<file path="config.mk">
export PLATFORM = asap7
export DESIGN_NAME = pipe_addsub
export DESIGN_NICKNAME = d
export VERILOG_FILES = /design/src/rtl/pipe_addsub.sv
export SDC_FILE = /design/constraint.sdc
export NUM_CORES = 1
export LEC_CHECK = 0
export BUFFER_PORTS_ARGS = -buffer_cell BUFx2_ASAP7_75t_R
export CELL_PAD_IN_SITES_DETAIL_PLACEMENT = 1
export CELL_PAD_IN_SITES_GLOBAL_PLACEMENT = 2
export CORE_ASPECT_RATIO = 0.8
export CORE_MARGIN = 1.2
export CORE_UTILIZATION = 45
export CORNER = BC
export CTS_CLUSTER_DIAMETER = 10
export DETAILED_ROUTE_END_ITERATION = 10
export GPL_ROUTABILITY_DRIVEN = 0
export PLACE_DENSITY_LB_ADDON = 0.15
export REMOVE_ABC_BUFFERS = 1
export SYNTH_ARGS = -nofsm -noshare
export SYNTH_HDL_FRONTEND = slang
export SYNTH_SLANG_ARGS = --single-unit
</file>
<file path="constraint.sdc">
# times in ps, capacitances in fF
create_clock -name i_clk -period 640 [get_ports i_clk]
set_input_delay 32 -clock i_clk [delete_from_list [all_inputs] [get_ports i_clk]]
set_output_delay 32 -clock i_clk [all_outputs]
set_load 1 [all_outputs]
</file>
<file path="src/rtl/pipe_addsub.sv">
// pipe_addsub: pipelined integer adder/subtractor, CHUNK bits per stage,
// registered carry chain, valid/ready handshake with global stall.
module pipe_addsub #(
    parameter int WIDTH = 32,
    parameter int CHUNK = 8
) (
    input  logic             i_clk,
    input  logic             i_rst_n,
    input  logic             i_valid,
    output logic             o_ready,
    input  logic [WIDTH-1:0] i_a,
    input  logic [WIDTH-1:0] i_b,
    input  logic             i_sub,
    output logic             o_valid,
    input  logic             i_ready,
    output logic [WIDTH-1:0] o_sum,
    output logic             o_cout,
    output logic             o_ovf,
    output logic             o_zero,
    output logic             o_neg
);

    localparam int STAGES = WIDTH / CHUNK;
    localparam int LAST   = STAGES - 1;

    logic                          en;

    // Stage output registers, index k = output of stage k
    logic [STAGES-1:0]             r_v;
    logic [STAGES-1:0]             r_sub;
    logic [STAGES-1:0]             r_c;
    logic [STAGES-1:0][WIDTH-1:0]  r_a;
    logic [STAGES-1:0][WIDTH-1:0]  r_b;
    logic [STAGES-1:0][WIDTH-1:0]  r_s;

    // Stage input chains, index k = input of stage k
    logic [STAGES:0]               ch_v;
    logic [STAGES:0]               ch_sub;
    logic [STAGES:0]               ch_c;
    logic [STAGES:0][WIDTH-1:0]    ch_a;
    logic [STAGES:0][WIDTH-1:0]    ch_b;
    logic [STAGES:0][WIDTH-1:0]    ch_s;

    // Per-stage chunk arithmetic
    logic [STAGES-1:0][CHUNK-1:0]  ca;
    logic [STAGES-1:0][CHUNK-1:0]  cb;
    logic [STAGES-1:0][CHUNK:0]    t;
    logic [STAGES-1:0][WIDTH-1:0]  ns;

    // Last-stage flag inputs
    logic                          l_cout;
    logic                          l_cmsb;
    logic                          l_v;

    logic                          f_cout;
    logic                          f_ovf;
    logic                          f_zero;
    logic                          f_neg;

    // Whole pipe advances together unless the held result is refused
    assign en      = ~o_valid | i_ready;
    assign o_ready = en;

    // Stage 0 takes the ports; stage k takes stage k-1's registers.
    // The carry into stage 0 is the subtract flag (two's complement +1).
    assign ch_v   = {r_v,   i_valid};
    assign ch_sub = {r_sub, i_sub};
    assign ch_c   = {r_c,   i_sub};
    assign ch_a   = {r_a,   i_a};
    assign ch_b   = {r_b,   i_b};
    assign ch_s   = {r_s,   {WIDTH{1'b0}}};

    // Ripple-add this stage's chunk and merge it into the de-skewed sum
    always_comb begin
        ca = '0;
        cb = '0;
        t  = '0;
        ns = '0;
        for (int k = 0; k < STAGES; k++) begin
            ca[k] = ch_a[k][k*CHUNK +: CHUNK];
            cb[k] = ch_b[k][k*CHUNK +: CHUNK] ^ {CHUNK{ch_sub[k]}};
            t[k]  = {1'b0, ca[k]} + {1'b0, cb[k]}
                  + {{CHUNK{1'b0}}, ch_c[k]};
            ns[k] = ch_s[k];
            ns[k][k*CHUNK +: CHUNK] = t[k][CHUNK-1:0];
        end
    end

    // Carry into the MSB recovered from the MSB sum bit and its operands
    always_comb begin
        l_v    = ch_v[LAST];
        l_cout = t[LAST][CHUNK];
        l_cmsb = t[LAST][CHUNK-1]
               ^ ca[LAST][CHUNK-1]
               ^ cb[LAST][CHUNK-1];
    end

    // Pipeline registers; last-stage result and flags load only on valid
    always_ff @(posedge i_clk or negedge i_rst_n) begin
        if (!i_rst_n) begin
            r_v    <= '0;
            r_sub  <= '0;
            r_c    <= '0;
            r_a    <= '0;
            r_b    <= '0;
            r_s    <= '0;
            f_cout <= 1'b0;
            f_ovf  <= 1'b0;
            f_zero <= 1'b0;
            f_neg  <= 1'b0;
        end else if (en) begin
            r_v   <= ch_v[STAGES-1:0];
            r_sub <= ch_sub[STAGES-1:0];
            r_a   <= ch_a[STAGES-1:0];
            r_b   <= ch_b[STAGES-1:0];
            for (int k = 0; k < STAGES; k++) begin
                r_c[k] <= t[k][CHUNK];
            end
            for (int k = 0; k < LAST; k++) begin
                r_s[k] <= ns[k];
            end
            if (l_v) begin
                r_s[LAST] <= ns[LAST];
                f_cout    <= l_cout ^ ch_sub[LAST];
                f_ovf     <= l_cmsb ^ l_cout;
                f_zero    <= ~|ns[LAST];
                f_neg     <= ns[LAST][WIDTH-1];
            end
        end
    end

    assign o_valid = r_v[LAST];
    assign o_sum   = r_s[LAST];
    assign o_cout  = f_cout;
    assign o_ovf   = f_ovf;
    assign o_zero  = f_zero;
    assign o_neg   = f_neg;

endmodule

</file>
# Word level (Yosys, flattened, before mapping)
# Index checks and enable logic that the tools add are counted.
# op_classes
addsub,8
n_mul,0
div_mod_pow,0
order_cmp,0
n_eq_ne,0
shift,0
mux,0
n_bitwise,10
n_reduce_logical,3
# ops
operator,n
adder 8 x 8 -> 9 bit,4
adder 9 x 1 -> 9 bit,4
OR reduction 32 bit,1
XOR 8 bit,4
XOR 1 bit,4
AND reduction 2 bit,1
logical NOT 1 bit,1
NOT 1 bit,1
OR 1 bit,1
# totals
regBits,286
latch_bits,0
ram_bits,0
mem_bits_ro,0
input_bits,69
output_inout_bits,38
word_cells,38
memories,0

# Longest topological paths before layout
# Gate-level depths: netlist of the first run.
# logic_depth
depth_word,6
depth_mapped,17
ltp_nobuf,15

# Worst setup path after synthesis of the first run
# OpenSTA, ideal clock, no wires.
# synth_timing
path_kind,register to register
start,register r_sub[1]
end,register r_s (netlist bit ch_s[119])
setup_time_ps,15.2
t_arrival_ps,347.6
t_required_ps,624.8
setup_slack_ps,277.1
path_stages_with_launch,17
path_buffers,2
period_less_slack_ps,362.9
path_cell_list,DFFASRHQNx1 > BUFx2 > BUFx2 > XNOR2x2 > FAx1 > INVx1 > FAx1 > NOR2x1 > MAJx2 > AO21x1 > AND2x2 > MAJx2 > NOR2x1 > FAx1 > INVx1 > FAx1 > AOI21x1
# synth_between
elab_chain_len,3
# synth_lines
item,line_no,text
"start, declared",30,logic [STAGES-1:0] r_sub;
"start signal, assigned",113,r_sub <= ch_sub[STAGES-1:0];
XOR 8 bit,81,cb[k] = ch_b[k][k*CHUNK +: CHUNK] ^ {CHUNK{ch_sub[k]}};
adder 8 x 8 -> 9 bit,82,"t[k] = {1'b0, ca[k]} + {1'b0, cb[k]}"
adder 9 x 1 -> 9 bit,83,"+ {{CHUNK{1'b0}}, ch_c[k]};"
"end signal, assigned by index",120,r_s[k] <= ns[k];
"end signal, assigned by index",123,r_s[LAST] <= ns[LAST];
"end, declared",34,logic [STAGES-1:0][WIDTH-1:0] r_s;
# No other way between the ends.
# A chain may end at the register's enable or synchronous reset.

# Worst setup path after layout of the first run
# Same ends and word-level chain as after synthesis.

==> results of run 1 <==
## stage by stage
step / TNS, ps / instances / power [W] / setup WS (ps) / util [%]
after floorplan: -51618 / 1054 / 0.00218 / -376 / -
after global placement: 0 / 1284 / 0.00224 / 261 / 50.1
after detailed placement: 0 / 1284 / 0.00226 / 253 / 50.1
after CTS: 0 / 1455 / 0.00266 / 249 / 55.2
after global routing: 0 / 1464 / 0.00275 / 236 / 55.4
final: 0 / 1464 / 0.00265 / 253 / 55.4
## state kept, by name, indices dropped and copies added, names as in the netlist
| name | count |
|---|---|
| r_sub | 3 |
| o_sum | 32 |
| o_zero | 1 |
| ch_a | 24 |
| ch_b | 48 |
| ca | 24 |
| r_c | 3 |
| o_cout | 1 |
| o_ovf | 1 |
| ch_s | 48 |
| r_v | 4 |
## how the worst min path moves through the flow
stage	to	slack [ps]	cells past startpoint
final	ch_a[63]	-4	3
after global routing	ch_b[60]	0.2	4
after CTS	ch_b[58]	0.05	4
after detailed placement	ch_s[100]	39	1
after global placement	ch_s[70]	38	1
after floorplan	ca[10]	15	0
## final cells by class
cell class / count / area [sq um]
tie: 189 / 8.27
fill: 2225 / 143
timing repair buffer: 260 / 19.2
sequential: 189 / 71.6
inverter: 80 / 3.54
clock inverter: 13 / 2.46
multi-input combinational: 596 / 65.0
clock buffer: 19 / 3.72
tap: 118 / 3.44
## cell families after synthesis
kind of cell | after synthesis | synth area share [%]
AO/OA/AOI/OAI | 259 | 19.2
AND/OR/NAND/NOR | 249 | 15.2
flip-flops | 189 | 49.1
buffers and inverters | 160 | 6.47
XOR/XNOR | 62 | 6.85
adder cells (fa/ha/maj) | 26 | 3.14
other | 1 | 0.0300
## layer usage
layer	track usage [%]	vias up	part of all wire, %
M1	-	3583	-
M2	19.7	5387	43
M3	15.8	288	49
M4	2.30	82	5.2
M5	2.11	0	2.9
M6	0	0	0
M7	0	-	0
## placed cells by master, fill, tap and decap left out, types with 6 or more instances in the layout
master / count
AND2x2: 90
AO21x1: 75
AOI21x1: 75
BUFx10: 16
BUFx2: 253
DFFASRHQNx1: 189
FAx1: 16
INVx1: 78
INVx5: 6
MAJx2: 10
NAND2x1: 69
NOR2x1: 58
OA211x2: 17
OA21x2: 65
OAI21x1: 7
OR2x2: 10
TIEHIx1: 189
XNOR2x2: 39
XOR2x2: 19
## worst max-delay path, stage by stage (launching register included)
cell	delay (ps)
DFFASRHQNx1	90
XNOR2x2	39
FAx1	15
INVx1	12
FAx1	34
NOR2x1	15
MAJx2	21
AO21x1	20
AND2x2	17
MAJx2	20
NOR2x1	10
FAx1	14
INVx1	13
FAx1	36
AOI21x1	11
## repair_timing
item	4_1_cts	5_1_grt
endpoints found under the hold margin	62	9
endpoints found under the setup margin	0	0
hold buffers	139	9
## power by group
group / switching (W) / total (W) / internal, W
Combinational: 0.000624 / 0.00137 / 0.000743
Clock: 0.000189 / 0.000369 / 0.000179
Sequential: 0.000185 / 0.000911 / 0.000725
Total: 0.000998 / 0.00265 / 0.00165
==> metrics, run 1 <==
Critical R2R Capture ch_s[119]; crit start category flip-flop; WL final between 2 and 3 mm; fmax roughly 2600 MHz; post-CTS setup buffers 0; crit-path max FO 16; die footprint between 400 and 500 sq um; sequential share of the synthesized area roughly half; layout net count about 1400; worst-margin pin slew 335 ps; Worst VDD drop roughly 3.9 mV; CTS HTree Levels 4; first-pass GRT wire length ~4.5 mm; CP startpoint r_sub[1]; Via Count 9340; max_cap viols 0; synth unique cells 39; Critical Path End Type flip-flop; r2r setup slk 253 ps; FF-to-FF Start r_sub[1]; Rel. slew slack -4.70%; Critical Path AT ~430 ps; critical path required time 687 ps; vias in the first global route 9247; CTS tree done; Die Width 22.5 um; Detail Route Antenna Nets 0; failing checks negative hold slack, max-slew violations; ys async rst share 100%; Avg Cell Area, Syn 0.154 sq um; Layout Skew about 6 ps; WL M2 roughly 1.2 mm; # DRC 0; Hold Violations, Final 1; FP Rows 59; clock buffer depth 2; largest net degree at the start of global routing 104; fin area 177 sq um; synth cell count leaders DFFASRHQNx1 (189), AND2x2 (90), INVx1 (79); kind of critical path flip-flop to flip-flop; Worst Hold Class primary input to async pin; Die Y 18.5 um; Inserted Clock Buffers 17; Worst-Skew Late Latency 66 ps; M3 WL about 1.3 mm; fraction of layout instances using a drive strength above 1 41.3%; RSZ-0062 raised after global routing false; status finished, violations left; power density over cell area about 15000 nW/um^2; top-count cell post-synth DFFASRHQNx1; Setup violations, final 0; core area between 300 and 400 sq um; max-slew violations 23; Yosys Warn Count 1; Resized cells post-CTS 0; total grt overflow 0; Area contributors post-synth DFFASRHQNx1 (49%), AOI21x1 (6.0%), AND2x2 (5.4%); I/O pin cnt between 100 and 150; Mapped Cells 946; Root Driver BUFx4; Yosys top cell area share 49.1%; Iter 0 DRT Violations between 200 and 250; ANT cells 0; hold_ws -3.74 ps; Sink Count around 190; #FFs+latches synth 189; Syn-to-layout area delta 21.4%; reg2reg path depth 14; Clock Pin Slew Worst Setup and Hold Paths approximately 14 ps; cell taking the most area after synthesis DFFASRHQNx1; all-layer global routing usage under 10%; WL M4 approximately 140 um; IO buf count roughly 110; Static Leak 87.7 nW; main flop type after synthesis DFFASRHQNx1; first drt pass iteration count 5; Initial Utilization ~46%; Cell Area, Placed between 150 and 200 sq um; mapped cell area 146 sq um; Worst Setup EP ch_s[119]; hpwl dp between 1.5 and 2 mm; final critical-path required period about 390 ps; vias per cell between 6 and 7; WL/cell around 1.8 um; Period Utilization, post-route 60.5%
No activity file was read; power rests on OpenSTA's default activity.
==> inputs of run 2 (changes only) <==
--- a/config.mk
+++ b/config.mk
@@ -10,7 +10,7 @@
 export CELL_PAD_IN_SITES_GLOBAL_PLACEMENT = 2
 export CORE_ASPECT_RATIO = 0.8
 export CORE_MARGIN = 1.2
-export CORE_UTILIZATION = 45
+export CORE_UTILIZATION = 42
 export CORNER = BC
 export CTS_CLUSTER_DIAMETER = 10
 export DETAILED_ROUTE_END_ITERATION = 10
==> constraint.sdc (replaced) <==
# times in ps, capacitances in fF
create_clock -name i_clk -period 385 [get_ports i_clk]
set_input_delay 19.25 -clock i_clk [delete_from_list [all_inputs] [get_ports i_clk]]
set_output_delay 19.25 -clock i_clk [all_outputs]
set_load 1 [all_outputs]
==> run 2 against run 1 <==
Effect of this change: the flow now finishes without violations; worst hold slack better by 6.1 ps; die area up 6.3%; combinational power grew 71%; routed wire length increased by 4.4%; largest cell class unchanged.
==> metrics, run 2 (synthesized netlist as in run 1, its figures left out) <==
status completed; all-layer global routing usage 7.95%; critical path required time about 430 ps; Period Utilization, post-route 88.6%; Setup violations, final 0; Die Width 23.2 um; IO buf count approximately 110; Worst-Skew Late Latency approximately 65 ps; crit-path max FO 15; Fin Setup TNS 0 ps; Layout Skew around 5 ps; M3 WL between 1 and 1.5 mm; # DRC 0; Critical Path End Type flip-flop; I/O pin cnt roughly 110; Critical Path AT around 390 ps; most common cell after layout, fill and taps aside BUFx2; fmax ~3000 MHz; FP Rows 61; Root Driver BUFx4; Initial Utilization 42.6%; clock buffer depth 2; crit start category flip-flop; fraction of layout instances using a drive strength above 1 roughly 45%; Sink Count approximately 190; Syn-to-layout area delta 25.2%; dpl cells around 1300; max_cap viols 0; Static Leak approximately 91 nW; power density over cell area 24200 nW/um^2; Inserted Clock Buffers 17; hold_ws ~2.4 ps; CTS HTree Levels 4; Die Y between 15 and 20 um; first drt pass iteration count 2; vias in the first global route 9544; Iter 0 DRT Violations approximately 210; largest net degree at the start of global routing 102; max-slew violations 0; WL final approximately 2.8 mm; layout net count ~1500; Via Count roughly 9700; Worst VDD drop approximately 7.8 mV; kind of critical path flip-flop to flip-flop; fin area 183 sq um; die footprint around 440 sq um; Worst Hold Class primary input to async pin; WL/cell 1.81 um; Rel. slew slack about a fifth; vias per cell between 6 and 7; ANT cells 0; WL M2 between 1 and 1.5 mm; Detail Route Antenna Nets 0; final critical-path required period approximately 340 ps; Hold Violations, Final 0; hpwl dp between 1.5 and 2 mm; Clock Pin Slew Worst Setup and Hold Paths between 15 and 20 ps; Cell Area, Placed roughly 160 sq um; Finished Layout Cells 1546; RSZ-0062 raised after global routing false; most frequent cells in the layout BUFx2 (318), DFFASRHQNx1 (189), TIEHIx1 (189), AND2x2 (90), INVx1 (78); core area roughly 340 sq um; total grt overflow 0; WL M4 between 100 and 150 um; first-pass GRT wire length approximately 4.6 mm; worst-margin pin slew 253 ps; Tot Pwr ~0.0044 W; Resized cells post-CTS 0; CTS tree done
## run 2: routing by layer
metal  up-vias  track usage (%)  part of all wire [%]
M6           0                0                     0
M5           0             2.19                   3.2
M1        3738                -                     -
M2        5599             19.1                    43
M7           -                0                     0
M4          81             2.22                   5.3
M3         309             15.6                    49
## run 2: power breakdown
group          internal [W]  total [W]  switching [W]
sequential          0.00120    0.00148       0.000278
clock              0.000293   0.000599       0.000306
combinational       0.00126    0.00234        0.00108
## run 2: cell type report
cell class	instances	area (sq um)
Sequential cell	189	71.6
Tie cell	189	8.27
Fill cell	2360	160
Clock inverter	13	1.90
Inverter	80	3.54
Multi-Input combinational cell	596	65.0
Tap cell	122	3.56
Clock buffer	19	3.72
Timing Repair Buffer	338	25.2
## run 2: final timing paths
path,to,slack (ps),startpoint,cells past startpoint
setup / recovery,ch_s[119],44,r_sub[1],13
min in group i_clk,ca[8],3,i_a[8],5
hold / removal,o_ovf,2,i_rst_n,3
setup reg to reg,ch_s[119],44,r_sub[1],13
hold reg to reg,ch_s[66],35,ch_s[34],1
max in group asynchronous,ch_b[41],262,i_rst_n,4
## run 2: what timing repair did
action	4_1_cts	5_1_grt
setup buffers	0	0
hold buffers	212	1
setup endpoints to repair	0	0
endpoints found under the hold margin	94	1
## run 2: critical path, stage by stage (launching register included)
cell,delay [ps]
DFFASRHQNx1,46
BUFx3,29
XNOR2x2,33
FAx1,35
NOR2x1,16
MAJx2,22
AO21x1,21
AND2x2,17
MAJx2,20
NOR2x1,10
FAx1,14
INVx1,12
FAx1,38
AOI21x1,11
## run 2: per-stage QoR
stage	utilization, %	setup WS (ps)
after floorplan	-	-631
after global placement	47.2	56.3
after detailed placement	47.2	49.0
after CTS	53.4	43.6
after global routing	53.4	32.1
final	53.4	43.9
